**config.mk**
```make
export PLATFORM = ihp-sg13g2
export DESIGN_NAME = riscv_proc_divider
export DESIGN_NICKNAME = d
export VERILOG_FILES = /design/src/rtl/riscv_proc_divider_pkg.sv /design/src/rtl/riscv_proc_divider.sv
export SDC_FILE = /design/constraint.sdc
export NUM_CORES = 1
export LEC_CHECK = 0
export BUFFER_PORTS_ARGS = -buffer_cell sg13g2_buf_2
export CAP_MARGIN = 20
export CORE_MARGIN = 22
export CORE_UTILIZATION = 62
export DETAILED_ROUTE_END_ITERATION = 12
export PLACE_DENSITY = 0.83
export SETUP_SLACK_MARGIN = 0.15
export SYNTH_ARGS = -nofsm -noshare
export SYNTH_HDL_FRONTEND = slang
export SYNTH_SLANG_ARGS = --single-unit
```
**constraint.sdc**
```tcl
create_clock -name clk -period 3.8 [get_ports clk]
set_input_delay 0.38 -clock clk [delete_from_list [all_inputs] [get_ports clk]]
set_output_delay 0.38 -clock clk [all_outputs]
set_load 0.005 [all_outputs]
```
**src/rtl/riscv_proc_divider_pkg.sv**
```systemverilog
// Shared encodings for the integer divider: operation codes, FSM states
// and small decode helpers.
package riscv_proc_divider_pkg;

    localparam logic [1:0] DIV_FN_DIV  = 2'd0;
    localparam logic [1:0] DIV_FN_DIVU = 2'd1;
    localparam logic [1:0] DIV_FN_REM  = 2'd2;
    localparam logic [1:0] DIV_FN_REMU = 2'd3;

    typedef enum logic [2:0] {
        DIV_IDLE,
        DIV_NEG_IN,
        DIV_BUSY,
        DIV_NEG_OUT,
        DIV_DONE
    } div_state_e;

    function automatic logic fn_is_signed(input logic [1:0] fn);
        return (fn == DIV_FN_DIV) || (fn == DIV_FN_REM);
    endfunction

    function automatic logic fn_is_rem(input logic [1:0] fn);
        return (fn == DIV_FN_REM) || (fn == DIV_FN_REMU);
    endfunction

endpackage

```
**src/rtl/riscv_proc_divider.sv**
```systemverilog
// Iterative restoring divider: one quotient bit per cycle, fixed 67-cycle
// latency, one-cycle result pulse with the captured destination tag.
module riscv_proc_divider
    import riscv_proc_divider_pkg::*;
#(
    parameter int unsigned XLEN  = 64,
    parameter int unsigned TAG_W = 5
) (
    input  logic             clk,
    input  logic             reset,
    input  logic             req_val,
    output logic             req_rdy,
    input  logic [1:0]       req_fn,
    input  logic             req_dw,
    input  logic [XLEN-1:0]  req_in0,
    input  logic [XLEN-1:0]  req_in1,
    input  logic [TAG_W-1:0] req_tag,
    input  logic             kill,
    output logic             div_result_val,
    output logic [XLEN-1:0]  div_result_bits,
    output logic [TAG_W-1:0] div_result_tag
);

    div_state_e state, state_nxt;

    logic [1:0]       fn;
    logic             dw;
    logic [TAG_W-1:0] tag;
    logic [XLEN-1:0]  dividend;
    logic [XLEN-1:0]  divisor;
    logic             neg_quo;
    logic             neg_rem;
    logic             divz;
    logic [6:0]       count;
    logic [2*XLEN-1:0] rq;

    logic             accept;
    logic             req_signed;
    logic [XLEN-1:0]  in0_ext;
    logic [XLEN-1:0]  in1_ext;
    logic [XLEN:0]    step_upper;
    logic [XLEN:0]    step_diff;
    logic             step_fits;
    logic [XLEN-1:0]  quo_fix;
    logic [XLEN-1:0]  rem_fix;
    logic [XLEN-1:0]  sel;
    logic [XLEN-1:0]  result_nxt;

    assign req_rdy        = (state == DIV_IDLE);
    assign accept         = req_rdy && req_val && !kill;
    assign div_result_val = (state == DIV_DONE) && !kill;

    always_ff @(posedge clk or negedge reset) begin
        if (!reset) state <= DIV_IDLE;
        else        state <= state_nxt;
    end

    always_comb begin
        state_nxt = state;
        case (state)
            DIV_IDLE:    if (accept) state_nxt = DIV_NEG_IN;
            DIV_NEG_IN:  state_nxt = DIV_BUSY;
            DIV_BUSY:    if (count == 7'(XLEN - 1)) state_nxt = DIV_NEG_OUT;
            DIV_NEG_OUT: state_nxt = DIV_DONE;
            DIV_DONE:    state_nxt = DIV_IDLE;
            default:     state_nxt = DIV_IDLE;
        endcase
        if (kill && state != DIV_IDLE) state_nxt = DIV_IDLE;
    end

    // Word ops extend bit 31 for signed forms, zero-extend for unsigned forms.
    always_comb begin
        req_signed = fn_is_signed(req_fn);
        in0_ext    = req_in0;
        in1_ext    = req_in1;
        if (!req_dw) begin
            in0_ext = {{(XLEN-32){req_signed & req_in0[31]}}, req_in0[31:0]};
            in1_ext = {{(XLEN-32){req_signed & req_in1[31]}}, req_in1[31:0]};
        end
    end

    // Restoring step on the remainder with the next dividend bit shifted in;
    // the upper half needs one extra bit before the compare.
    assign step_upper = rq[2*XLEN-1:XLEN-1];
    assign step_diff  = step_upper - {1'b0, divisor};
    assign step_fits  = !step_diff[XLEN];

    always_comb begin
        quo_fix = divz ? '1 : (neg_quo ? -rq[XLEN-1:0] : rq[XLEN-1:0]);
        rem_fix = neg_rem ? -rq[2*XLEN-1:XLEN] : rq[2*XLEN-1:XLEN];
        sel     = fn_is_rem(fn) ? rem_fix : quo_fix;
        result_nxt = dw ? sel : {{(XLEN-32){sel[31]}}, sel[31:0]};
    end

    always_ff @(posedge clk or negedge reset) begin
        if (!reset) begin
            fn              <= '0;
            dw              <= 1'b0;
            tag             <= '0;
            dividend        <= '0;
            divisor         <= '0;
            neg_quo         <= 1'b0;
            neg_rem         <= 1'b0;
            divz            <= 1'b0;
            count           <= '0;
            rq              <= '0;
            div_result_bits <= '0;
            div_result_tag  <= '0;
        end else begin
            case (state)
                DIV_IDLE: if (accept) begin
                    fn       <= req_fn;
                    dw       <= req_dw;
                    tag      <= req_tag;
                    dividend <= in0_ext;
                    divisor  <= in1_ext;
                end
                DIV_NEG_IN: begin
                    neg_quo  <= fn_is_signed(fn) && (dividend[XLEN-1] ^ divisor[XLEN-1]);
                    neg_rem  <= fn_is_signed(fn) && dividend[XLEN-1];
                    divisor  <= (fn_is_signed(fn) && divisor[XLEN-1]) ? -divisor : divisor;
                    divz     <= (divisor == '0);
                    count    <= '0;
                    rq       <= {{XLEN{1'b0}},
                                 (fn_is_signed(fn) && dividend[XLEN-1]) ? -dividend : dividend};
                end
                DIV_BUSY: begin
                    rq    <= {step_fits ? step_diff[XLEN-1:0] : step_upper[XLEN-1:0],
                              rq[XLEN-2:0], step_fits};
                    count <= count + 7'd1;
                end
                DIV_NEG_OUT: if (!kill) begin
                    div_result_bits <= result_nxt;
                    div_result_tag  <= tag;
                end
                default: ;
            endcase
        end
    end

endmodule

```
# [After elaboration in Yosys (flattened, before gate mapping)]
# Cells that the tools add are included.
[classes] addsub=6 eq_ne=12 muxes=18 n_bitwise=4 n_reduce_logical=23
[op_table] cell="$mux W64" n=11
[op_table] cell="$neg A64 Y64" n=4
[op_table] cell="$pmux W128 S2" n=1
[op_table] cell="$pmux W64 S2" n=1
[op_table] cell="$sub A65 B64 Y65" n=1
[op_table] cell="$logic_not A64 Y1" n=1
[op_table] cell="$pmux W7 S2" n=1
[op_table] cell="$pmux W3 S4" n=1
[op_table] cell="$mux W3" n=3
[op_table] cell="$add A7 B1 Y7 const B" n=1
[op_table] cell="$eq A7 B6 Y1 const B" n=1
[op_table] cell="$logic_and A1 B1 Y1" n=7
[op_table] cell="$eq A2 B2 Y1 const B" n=3
[op_table] cell="$eq A3 B2 Y1 const B" n=2
[op_table] cell="$reduce_and A2 Y1" n=3
[op_table] cell="$logic_not A2 Y1" n=2
[op_table] cell="$reduce_bool A2 Y1" n=2
[op_table] cell="$eq A3 B1 Y1 const B" n=1
[op_table] cell="$eq A3 B3 Y1 const B" n=1
[op_table] cell="$logic_not A3 Y1" n=1
[op_table] cell="$logic_or A1 B1 Y1" n=3
[op_table] cell="$ne A3 B1 Y1 const B" n=1
[op_table] cell="$ne A3 B3 Y1 const B" n=1
[op_table] cell="$reduce_and A3 Y1" n=1
[op_table] cell="other kinds (7)" n=9
[totals] register_bits=346 out_inout_bits=71

# [Longest topological paths before layout]
# Gate-level depths: netlist (run 1).
[depth] ltp_word=6 ltp_mapped=23 ltp_nobuf=16

# [Worst setup path before layout (run 1)]
# Ideal clock, no wire load.
[synth_timing] path_type="register to register" from="reg dividend[0]" to="reg rq[62]" setup_ns=0.128 arrival_ns=2.867 required_time_ns=3.672 setup_slack_ns=0.805 stages_incl_launch_ff=24 n_path_buf=7 period_less_slack_ns=2.995 cell_sequence="dfrbpq_1 -> buf_4 -> nor4_2 -> nand4_1 -> nor4_2 -> nand4_1 -> buf_2 -> or4_1 -> buf_4 -> nor4_2 -> nand4_1 -> buf_4 -> or3_1 -> buf_2 -> or3_1 -> or2_1 -> buf_2 -> or4_1 -> or2_1 -> buf_4 -> nor4_2 -> a21oi_1 -> xnor2_1 -> o21ai_1"
[synth_between] elab_chain_cells=3
[synth_rtl] element="from (decl)" line_no="riscv_proc_divider.sv:29" text="logic [XLEN-1:0] dividend;"
[synth_rtl] element="from (signal assigned)" line_no="riscv_proc_divider.sv:115" text="dividend <= in0_ext;"
[synth_rtl] element="$neg A64 Y64" line_no="riscv_proc_divider.sv:125" text="(fn_is_signed(fn) && dividend[XLEN-1]) ? -dividend : dividend};"
[synth_rtl] element="$mux W64" line_no="riscv_proc_divider.sv:125"
[synth_rtl] element="$pmux W128 S2" line_no="riscv_proc_divider.sv:110" text="case (state)"
[synth_rtl] element="to (signal assigned)" line_no="riscv_proc_divider.sv:124" text="rq <= {{XLEN{1'b0}},"
[synth_rtl] element="to (signal assigned)" line_no="riscv_proc_divider.sv:128" text="rq <= {step_fits ? step_diff[XLEN-1:0] : step_upper[XLEN-1:0],"
[synth_rtl] element="to (decl)" line_no="riscv_proc_divider.sv:35" text="logic [2*XLEN-1:0] rq;"
# Every way passes these cells.
# A chain may end at the register's enable or synchronous reset.

# [Final worst setup path (run 1)]
[layout_timing] from="reg divisor[11]" to="reg rq[89]"
[layout_between] elab_chain_cells=3
[layout_rtl] element="from (decl)" line_no="riscv_proc_divider.sv:30" text="logic [XLEN-1:0] divisor;"
[layout_rtl] element="from (signal assigned)" line_no="riscv_proc_divider.sv:116" text="divisor <= in1_ext;"
[layout_rtl] element="from (signal assigned)" line_no="riscv_proc_divider.sv:121" text="divisor <= (fn_is_signed(fn) && divisor[XLEN-1]) ? -divisor : divisor;"
[layout_rtl] element="$sub A65 B64 Y65" line_no="riscv_proc_divider.sv:85" text="assign step_diff = step_upper - {1'b0, divisor};"
[layout_rtl] element="$mux W64" line_no="riscv_proc_divider.sv:128"
[layout_rtl] element="$pmux W128 S2" line_no="riscv_proc_divider.sv:110"
# Every way passes these cells.

==> impl_metrics.toml, run 1 <==
[final_layout]
multi_input_area_mm2 = 0.0239
drive_above_1_share = 0.0829
areaGrowthSynthToFinish_pct = 7.41
seqCellArea_mm2 = 0.0170
fillers = 3502
design_area_mm2 = 0.0483
antennaDiodeCount = 0
nets = 3550

[timing]
fmax_mhz = 288
fin_crit_ps = 3470
fin_worst_skew_ps = 18.7
rsz0062_at_grt = "false"
hold_viol = 0
finalSetupViolCount = 0
drv_slew = 0
slew_headroom = 0.751
worst_pin_slew_ps = 623
hold_ws_ps = 209
drv_fanout = 0
fin_crit_sh = 0.914
tns_ps = 0

[grt]
grt_pass1_wl_um = 159000
grt_pass1_vias = 23132
antenna_found_initial = 0
gr-usage-all-layers = 0.135
grt_max_degree = 9
grt-ovfl-total = 0

[placement]
gp_congestion = 0.527
dpl_cell_area_mm2 = 0.0458
io_buffers = 210
dp_hpwl_um = 83900

[floorplan]
die_w_um = 313
die_area_mm2 = 0.0982
rows = 71
die_h_um = 313
initial_utilization = 0.623
n_tap_cell = 0
coreArea_mm2 = 0.0723
pin_count = 211

[detailed_routing]
ant_nets = 0
first_iter_violations = 2018
dr_wl_metal3_um = 46600
viasPerCell = 7.07
drt-total-wl_um = 105000
wl_per_cell_um = 30.6
remaining_drc_errors = 0
drtPass1Iterations = 5
wl_metal4_um = 8330
wl_metal2_um = 49500
via_count = 24126

[power]
ir_worst_vdd_mv = 7.63
p_per_area_mw_per_mm2 = 278
leakagePower_nw = 1790

[clock_tree]
ctsRootBufferMaster = "buf_8"
cts_max_level = 3
clock_path_buffers = 3
cts_sinks = 346
cts_tree = "built"
path_clk_slew_ps = 30
cts.hold.buffers_added = 0
cts_made_buffers = 53
clk_latency_ps = 340

[min_path]
hold_path_end = "state[0]"
hold_depth = 2
hold_start = "kill"
hold_class = "in -> reg"

[critical_path]
crit_family = "compound AO/OA/AOI/OAI gates"
critPathRequiredTime_ps = 4000
path_class = "reg -> reg"
reg2reg_slack_ps = 330
cpPeakStageDelay_ps = 240
worstReg2RegEnd = "rq[89]"
cp.arrival_ps = 3670
worstPathMaxFanout = 8
endpoint_kind = "flip-flop"
startpoint_type = "flip-flop"
critPathBufInv = 4
crit_chain = "buf_1 -> xor2_1 -> nor4_2 -> nand4_1 -> a21o_1 -> a22oi_1 -> a21o_1 -> a22oi_1 -> o21ai_1 -> nand2b_1 -> o21ai_1 -> a21o_2 -> nand4_1 -> nand4_1 -> buf_1 -> buf_2 -> buf_1 -> nor2_1 -> xnor2_1 -> o21ai_1"
r2r_start = "divisor[11]"
worstRegToRegCells = 20
critical_path.slowest_cell = "dfrbpq_1"

[logic_synthesis]
ys_types = 31
synth_seq_cells = 346
synth_warnings = 1
syn_inst = 3272
seq_area_frac_synth = 0.377
synth_area_leader_cell = "dfrbpq_1"
synth_fp_nets = 3412
synth.avg_cell_area_um2 = 13.8
synth_top_area_share = 0.377
synthTopCellsByArea = "dfrbpq_1, o21ai_1, buf_1, xnor2_1, nand2_1"
synth-main-ff-cell = "dfrbpq_1"
syn_area_mm2 = 0.0450

[job]
maxCapViolCount = 0

[status]
outcome = "completed"
==> placed cells by master, fill, tap and decap left out <==
master,instances
or2_1,44
buf_4,1
nand2b_2,1
nor3_1,101
nand3b_1,14
nand4_1,31
nor4_1,36
xnor2_1,208
a22oi_1,121
nand2b_1,105
nand2_1,287
buf_2,212
nor3_2,2
o21ai_1,403
inv_1,131
and2_1,26
nand3_1,139
a221oi_1,80
mux2_1,37
dfrbpq_1,346
or3_1,26
xor2_1,128
buf_1,330
a21oi_1,162
or4_1,17
nor2_1,210
buf_16,49
nor4_2,8
a21o_2,1
nor2b_1,64
and4_1,4
and3_1,10
buf_8,9
a21o_1,70
==> per-stage QoR <==
step	cells	setup slack (ps)	total power, mW	util
floorplan	3272	805	9.17	-
global placement	3348	503	10.0	0.634
detailed placement	3348	344	10.2	0.634
CTS	3406	269	13.3	0.668
global route	3413	153	13.9	0.669
finish	3413	328	13.4	0.669
==> power by group <==
group / internal [mW] / switching [mW] / total (mW)
sequential: 6.28 / 0.820 / 7.11
combinational: 1.36 / 1.80 / 3.16
clock: 2.04 / 1.11 / 3.14
total: 9.68 / 3.73 / 13.4
==> flip-flops by register name, summed over array words and instances, names as in the netlist <==
signal and cells:
count 7, div_result_bits 64, div_result_tag 5, dividend 64, divisor 64, divz 1
dw 1, fn 2, neg_quo 1, neg_rem 1, rq 128, state 3
tag 5
==> Yosys cell counts (101+ instances only) <==
master,count
buf_1,427
o21ai_1,403
dfrbpq_1,346
nand2_1,287
nor2_1,210
xnor2_1,208
a21oi_1,162
nand3_1,139
inv_1,131
xor2_1,128
a22oi_1,121
nand2b_1,105
nor3_1,101
==> layer usage <==
metal | part of all wire | vias up | GRT usage
Metal4 | 0.080 | 22 | 0.0106
Metal5 | 0.0018 | - | 0
Metal2 | 0.47 | 11243 | 0.327
Metal3 | 0.45 | 1253 | 0.214
Metal1 | - | 11608 | -
==> layout make-up <==
| cell class | instances | area share |
|---|---|---|
| repair buffers | 543 | 0.0896 |
| flip-flops and latches | 346 | 0.351 |
| clock buffers | 58 | 0.0504 |
| inverters | 131 | 0.0148 |
| multi-input cells | 2335 | 0.495 |
==> kinds of logic after synthesis <==
kind of cell / count (synthesis) / synth area share
simple gates: 1125 / 0.219
compound gates: 837 / 0.189
buf+inv: 591 / 0.0925
flops: 346 / 0.377
xor+xnor: 336 / 0.108
mux: 37 / 0.0149
==> repair_timing <==
action	in CTS	in global routing
endpoints found under the setup margin	0	46
resized for setup	0	3
setup buffers	0	7
==> worst max-delay path by stage <==
stage,start,endpoint,slack (ps),cells after the start
detailed placement,dividend[0],rq[63],340,17
global route,divisor[11],rq[93],150,20
CTS,dividend[0],rq[63],270,17
floorplan,dividend[0],rq[62],800,23
finish,divisor[11],rq[89],330,20
global placement,dividend[0],rq[63],500,17
Note: power is estimated with default switching activity, not from simulation.
==> run 2: changes to the inputs <==
--- a/config.mk
+++ b/config.mk
@@ -6,8 +6,6 @@
 export NUM_CORES = 1
 export LEC_CHECK = 0
 export BUFFER_PORTS_ARGS = -buffer_cell sg13g2_buf_2
-export CAP_MARGIN = 20
-export CORE_MARGIN = 22
 export CORE_UTILIZATION = 62
 export DETAILED_ROUTE_END_ITERATION = 12
 export PLACE_DENSITY = 0.83
==> impl_metrics.toml, run 2 (same netlist as run 1, synthesis figures left out) <==
[detailed_routing]
wl_metal2_um = 49100
maxUsedRoutingLayer = "Metal5"
drt-total-wl_um = 105000
drtPass1Iterations = 8
wl_per_cell_um = 30.7
ant_nets = 0
remaining_drc_errors = 0
wl_metal4_um = 8350
via_count = 24232
dr_wl_metal3_um = 47300
viasPerCell = 7.10
first_iter_violations = 2233

[clock_tree]
cts_sinks = 346
cts.hold.buffers_added = 0
ctsRootBufferMaster = "buf_8"
clk_latency_ps = 340
clock_path_buffers = 3
cts_tree = "built"
cts_made_buffers = 53
cts_max_level = 3
path_clk_slew_ps = 30

[power]
sw_frac_of_total = 0.279
clkPwrFrac = 0.234
internal_power_mw = 9.68
p_per_area_mw_per_mm2 = 278
ir_worst_vdd_mv = 8.79
seqPwrFrac = 0.529
net-switching-power_mw = 3.75
leakagePower_nw = 1730
p_comb_frac = 0.237

[critical_path]
critical_path.slowest_cell = "o21ai_1"
cp_num_cells = 18
critPathBufInv = 2
endpoint_kind = "flip-flop"
critPathRequiredTime_ps = 3940
startpoint_type = "flip-flop"
path_class = "reg -> reg"
cpPeakStageDelay_ps = 260
crit_family = "simple AND/OR/NAND/NOR gates"
worstRegToRegCells = 18
crit_top_cell = "nor4_2"
worstPathMaxFanout = 6
cp.arrival_ps = 3700
crit_chain = "nor4_2 -> nand4_1 -> nor4_2 -> nand4_1 -> buf_2 -> or4_1 -> nor4_2 -> nand4_1 -> buf_1 -> or3_1 -> or3_1 -> or2_1 -> or4_1 -> or2_1 -> nor4_2 -> and2_1 -> a21oi_1 -> o21ai_1"

[floorplan]
die_w_um = 304
coreArea_mm2 = 0.0711
die_area_mm2 = 0.0927
rows = 70
pin_count = 211
die_h_um = 304
n_tap_cell = 0
initial_utilization = 0.633

[timing]
finalWorstSetupSlack_ps = 235
fin_crit_ps = 3560
fmax_mhz = 281
drv_slew = 0
rsz0062_at_grt = "true"
fin_crit_sh = 0.938
worst_pin_slew_ps = 511
fin_worst_skew_ps = 17.2
hold_viol = 0
tns_ps = 0
drv_fanout = 0
finalSetupViolCount = 0
slew_headroom = 0.796

[min_path]
hold_class = "in -> reg"
hold_depth = 2

[status]
outcome = "completed"

[placement]
gp_congestion = 0.544
dp_hpwl_um = 83600
io_buffers = 210
dpl_cell_area_mm2 = 0.0458
post-place-ws_ps = 254

[grt]
gr-usage-all-layers = 0.143
grt_pass1_vias = 23485
grt_pass1_wl_um = 161000
grt-ovfl-total = 0
grt_max_degree = 9
antenna_found_initial = 0

[final_layout]
fillers = 3364
nets = 3552
final_common_cell = "o21ai_1"
largest_reg_flops = 128
drive_above_1_share = 0.0837
top_register = "rq"
layout_common_cells = "o21ai_1, dfrbpq_1, buf_1"
design_area_mm2 = 0.0484
antennaDiodeCount = 0
areaGrowthSynthToFinish_pct = 7.45
utilization = 0.680

[job]
maxCapViolCount = 0
[run 2: cell types whose count changed in the layout (fill, tap and decap cells not counted)]
cell   change
buf_1      -1
buf_2      +3
[run 2: cell type report]
type | instances | area [um2] | share of cell area
repair buffers | 545 | 4350 | 0.0900
multi-input cells | 2335 | 23900 | 0.494
flip-flops and latches | 346 | 17000 | 0.351
clock buffers | 58 | 2430 | 0.0504
inverters | 131 | 713 | 0.0147
[run 2: worst paths after layout]
kind	start	end	slack, ps
worst max-delay path	dividend[0]	rq[63]	240
worst min-delay path	kill	state[0]	210
worst min register to register	div_result_bits[37]	div_result_bits[37]	300
worst max register to register	dividend[0]	rq[63]	240
min in group asynchronous	reset	tag[0]	290
max in group asynchronous	reset	rq[69]	2350
[run 2: per-layer routing]
layer / GRT usage / vias to the layer above
Metal4: 0.0154 / 22
Metal5: 0 / -
Metal2: 0.337 / 11353
Metal3: 0.231 / 1268
Metal1: - / 11589
[run 2: metrics by stage]
stage | instances | hold slack, ps | power (mW)
after floorplan | 3272 | 270 | 9.17
after global placement | 3350 | 278 | 10.0
after detailed placement | 3350 | 289 | 10.2
after CTS | 3408 | 181 | 13.3
after global routing | 3415 | 179 | 13.9
final | 3415 | 212 | 13.4
[run 2: power groups by stage]
stage | clock [mW] | combinational, mW | sequential [mW]
after global routing | 3.26 | 3.48 | 7.20
final | 3.15 | 3.18 | 7.10
after floorplan | 0 | 2.68 | 6.49
after global placement | 0 | 2.97 | 7.06
after detailed placement | 0 | 3.09 | 7.11
after CTS | 3.13 | 3.12 | 7.08
[run 2: what timing repair did]
| action | CTS | global route |
|---|---|---|
| setup endpoints to repair | 0 | 28 |
| setup buffers | 0 | 7 |
| gates resized for setup | 0 | 3 |
==> run 3: changes to the inputs <==
==> constraint.sdc (replaced) <==
create_clock -name clk -period 3.3 [get_ports clk]
set_input_delay 0.33 -clock clk [delete_from_list [all_inputs] [get_ports clk]]
set_output_delay 0.33 -clock clk [all_outputs]
set_load 0.05 [all_outputs]
==> impl_metrics.toml, run 3 (same netlist as run 1, synthesis figures left out) <==
[detailed_routing]
via_count = 24782
first_iter_violations = 2246
drt-total-wl_um = 108000
wl_per_cell_um = 30.8
remaining_drc_errors = 0
viasPerCell = 7.09
ant_nets = 0
drtPass1Iterations = 5

[grt]
grt_pass1_vias = 23494
antenna_found_initial = 0
grt-ovfl-total = 0
grt_max_degree = 9
gr-usage-all-layers = 0.145
grt_pass1_wl_um = 162000

[power]
leakagePower_nw = 1680
p_per_area_mw_per_mm2 = 327
ir_worst_vdd_mv = 6.83

[timing]
fin_crit_ps = 3060
finalSetupViolCount = 0
worst_pin_slew_ps = 803
rsz0062_at_grt = "true"
fin_crit_sh = 0.927
drv_slew = 0
fin_worst_skew_ps = 12.4
drv_fanout = 0
fmax_mhz = 327
hold_viol = 0
slew_headroom = 0.680
tns_ps = 0

[status]
outcome = "completed"

[critical_path]
critPathRequiredTime_ps = 3500
cp.arrival_ps = 3260
crit_top_cell = "nor4_2"
crit_chain = "nor4_2 -> nand4_1 -> buf_2 -> nor4_2 -> nand4_1 -> or4_1 -> nor4_2 -> nand4_1 -> buf_2 -> or3_1 -> or3_1 -> or2_1 -> or4_1 -> or2_1 -> nor4_2 -> buf_1 -> nor2_2 -> xnor2_1 -> o21ai_1"
critical_path.slowest_cell = "or4_1"
r2r_start = "dividend[3]"
endpoint_kind = "flip-flop"
critPathBufInv = 3
cp-endpoint = "rq[61]"
startpoint_type = "flip-flop"
reg2reg_slack_ps = 240
cpPeakStageDelay_ps = 250
worstRegToRegCells = 19
worstPathMaxFanout = 4
critical_path.startpoint = "dividend[3]"
crit_family = "simple AND/OR/NAND/NOR gates"
cp_num_cells = 19
worstReg2RegEnd = "rq[61]"
path_class = "reg -> reg"

[clock_tree]
clk_latency_ps = 340
cts_made_buffers = 53
cts_sinks = 346
path_clk_slew_ps = 30
ctsRootBufferMaster = "buf_8"
clock_path_buffers = 3
cts_max_level = 3
cts_tree = "built"

[floorplan]
die_w_um = 304
pin_count = 211
die_area_mm2 = 0.0927
n_tap_cell = 0
die_h_um = 304
rows = 70
initial_utilization = 0.633
coreArea_mm2 = 0.0711

[placement]
dp_hpwl_um = 84800
io_buffers = 210
dpl_cell_area_mm2 = 0.0461
gp_congestion = 0.552

[final_layout]
largest_reg_flops = 128
drive_above_1_share = 0.0978
design_area_mm2 = 0.0492
antennaDiodeCount = 0
fillers = 3354
layout_common_cells = "o21ai_1, buf_1, dfrbpq_1"
top_register = "rq"
areaGrowthSynthToFinish_pct = 9.33
nets = 3634
final_common_cell = "o21ai_1"

[job]
maxCapViolCount = 0

[min_path]
hold_class = "in -> reg"
-- run 3: changes by cell type in the layout (fill, tap and decap cells not counted), sizes merged --
cell / delta
buf: +82
-- run 3: final cells by class --
| type | count | area (um2) | share of cell area |
|---|---|---|---|
| multi-input combinational | 2335 | 24000 | 0.488 |
| sequential | 346 | 17000 | 0.345 |
| timing repair buffer | 627 | 5040 | 0.102 |
| clock buffer | 58 | 2430 | 0.0495 |
| inverter | 131 | 717 | 0.0146 |
-- run 3: power breakdown --
part / switching, mW / internal (mW)
Clock: 1.27 / 2.34
Combinational: 2.66 / 1.62
Sequential: 0.949 / 7.25
-- run 3: stage by stage --
stage / hold slack (ps) / std cells / setup WS, ps / util / total power [mW]
finish: 163 / 3497 / 240 / 0.692 / 16.1
global route: 128 / 3497 / 71.1 / 0.692 / 16.7
CTS: 133 / 3444 / 153 / 0.683 / 15.9
detailed placement: 289 / 3381 / 59.9 / 0.649 / 12.3
global placement: 286 / 3381 / 173 / 0.649 / 12.1
floorplan: 270 / 3272 / 305 / - / 11.1
-- run 3: repair_timing --
| action | CTS | global route |
|---|---|---|
| pin swaps | 3 | 37 |
| gates resized for setup | 0 | 54 |
| endpoints found under the setup margin | 33 | 97 |
| setup buffers | 5 | 53 |
| gates cloned | 0 | 0 |
| hold buffers | 0 | 0 |
-- run 3: worst reg2reg max path, stage delays in order (launching register included) --
cell and delay, ps:
dfrbpq_2 190, nor4_2 180, nand4_1 120, buf_2 120, nor4_2 110, nand4_1 170, or4_1 250, nor4_2 220
nand4_1 140, buf_2 120, or3_1 190, or3_1 170, or2_1 140, or4_1 200, or2_1 150, nor4_2 160
buf_1 110, nor2_2 40, xnor2_1 90, o21ai_1 70
-- run 3: how the worst min path moves through the flow --
stage / end / from / slack [ps] / cells past startpoint
finish: dividend[4] / req_in0[4] / 160 / 3
global route: dividend[4] / req_in0[4] / 130 / 3
CTS: dividend[4] / req_in0[4] / 130 / 3
detailed placement: count[4] / count[4] / 290 / 1
global placement: count[4] / count[4] / 290 / 1
floorplan: count[4] / count[4] / 270 / 1
-- run 3: routing by layer --
metal | part of all wire | wire [um] | vias up | GRT usage
Metal1 | - | - | 11786 | -
Metal2 | 0.47 | 50800 | 11511 | 0.351
Metal3 | 0.44 | 47500 | 1463 | 0.229
Metal4 | 0.085 | 9140 | 22 | 0.0114
Metal5 | 0.0011 | 113 | - | 0.000147
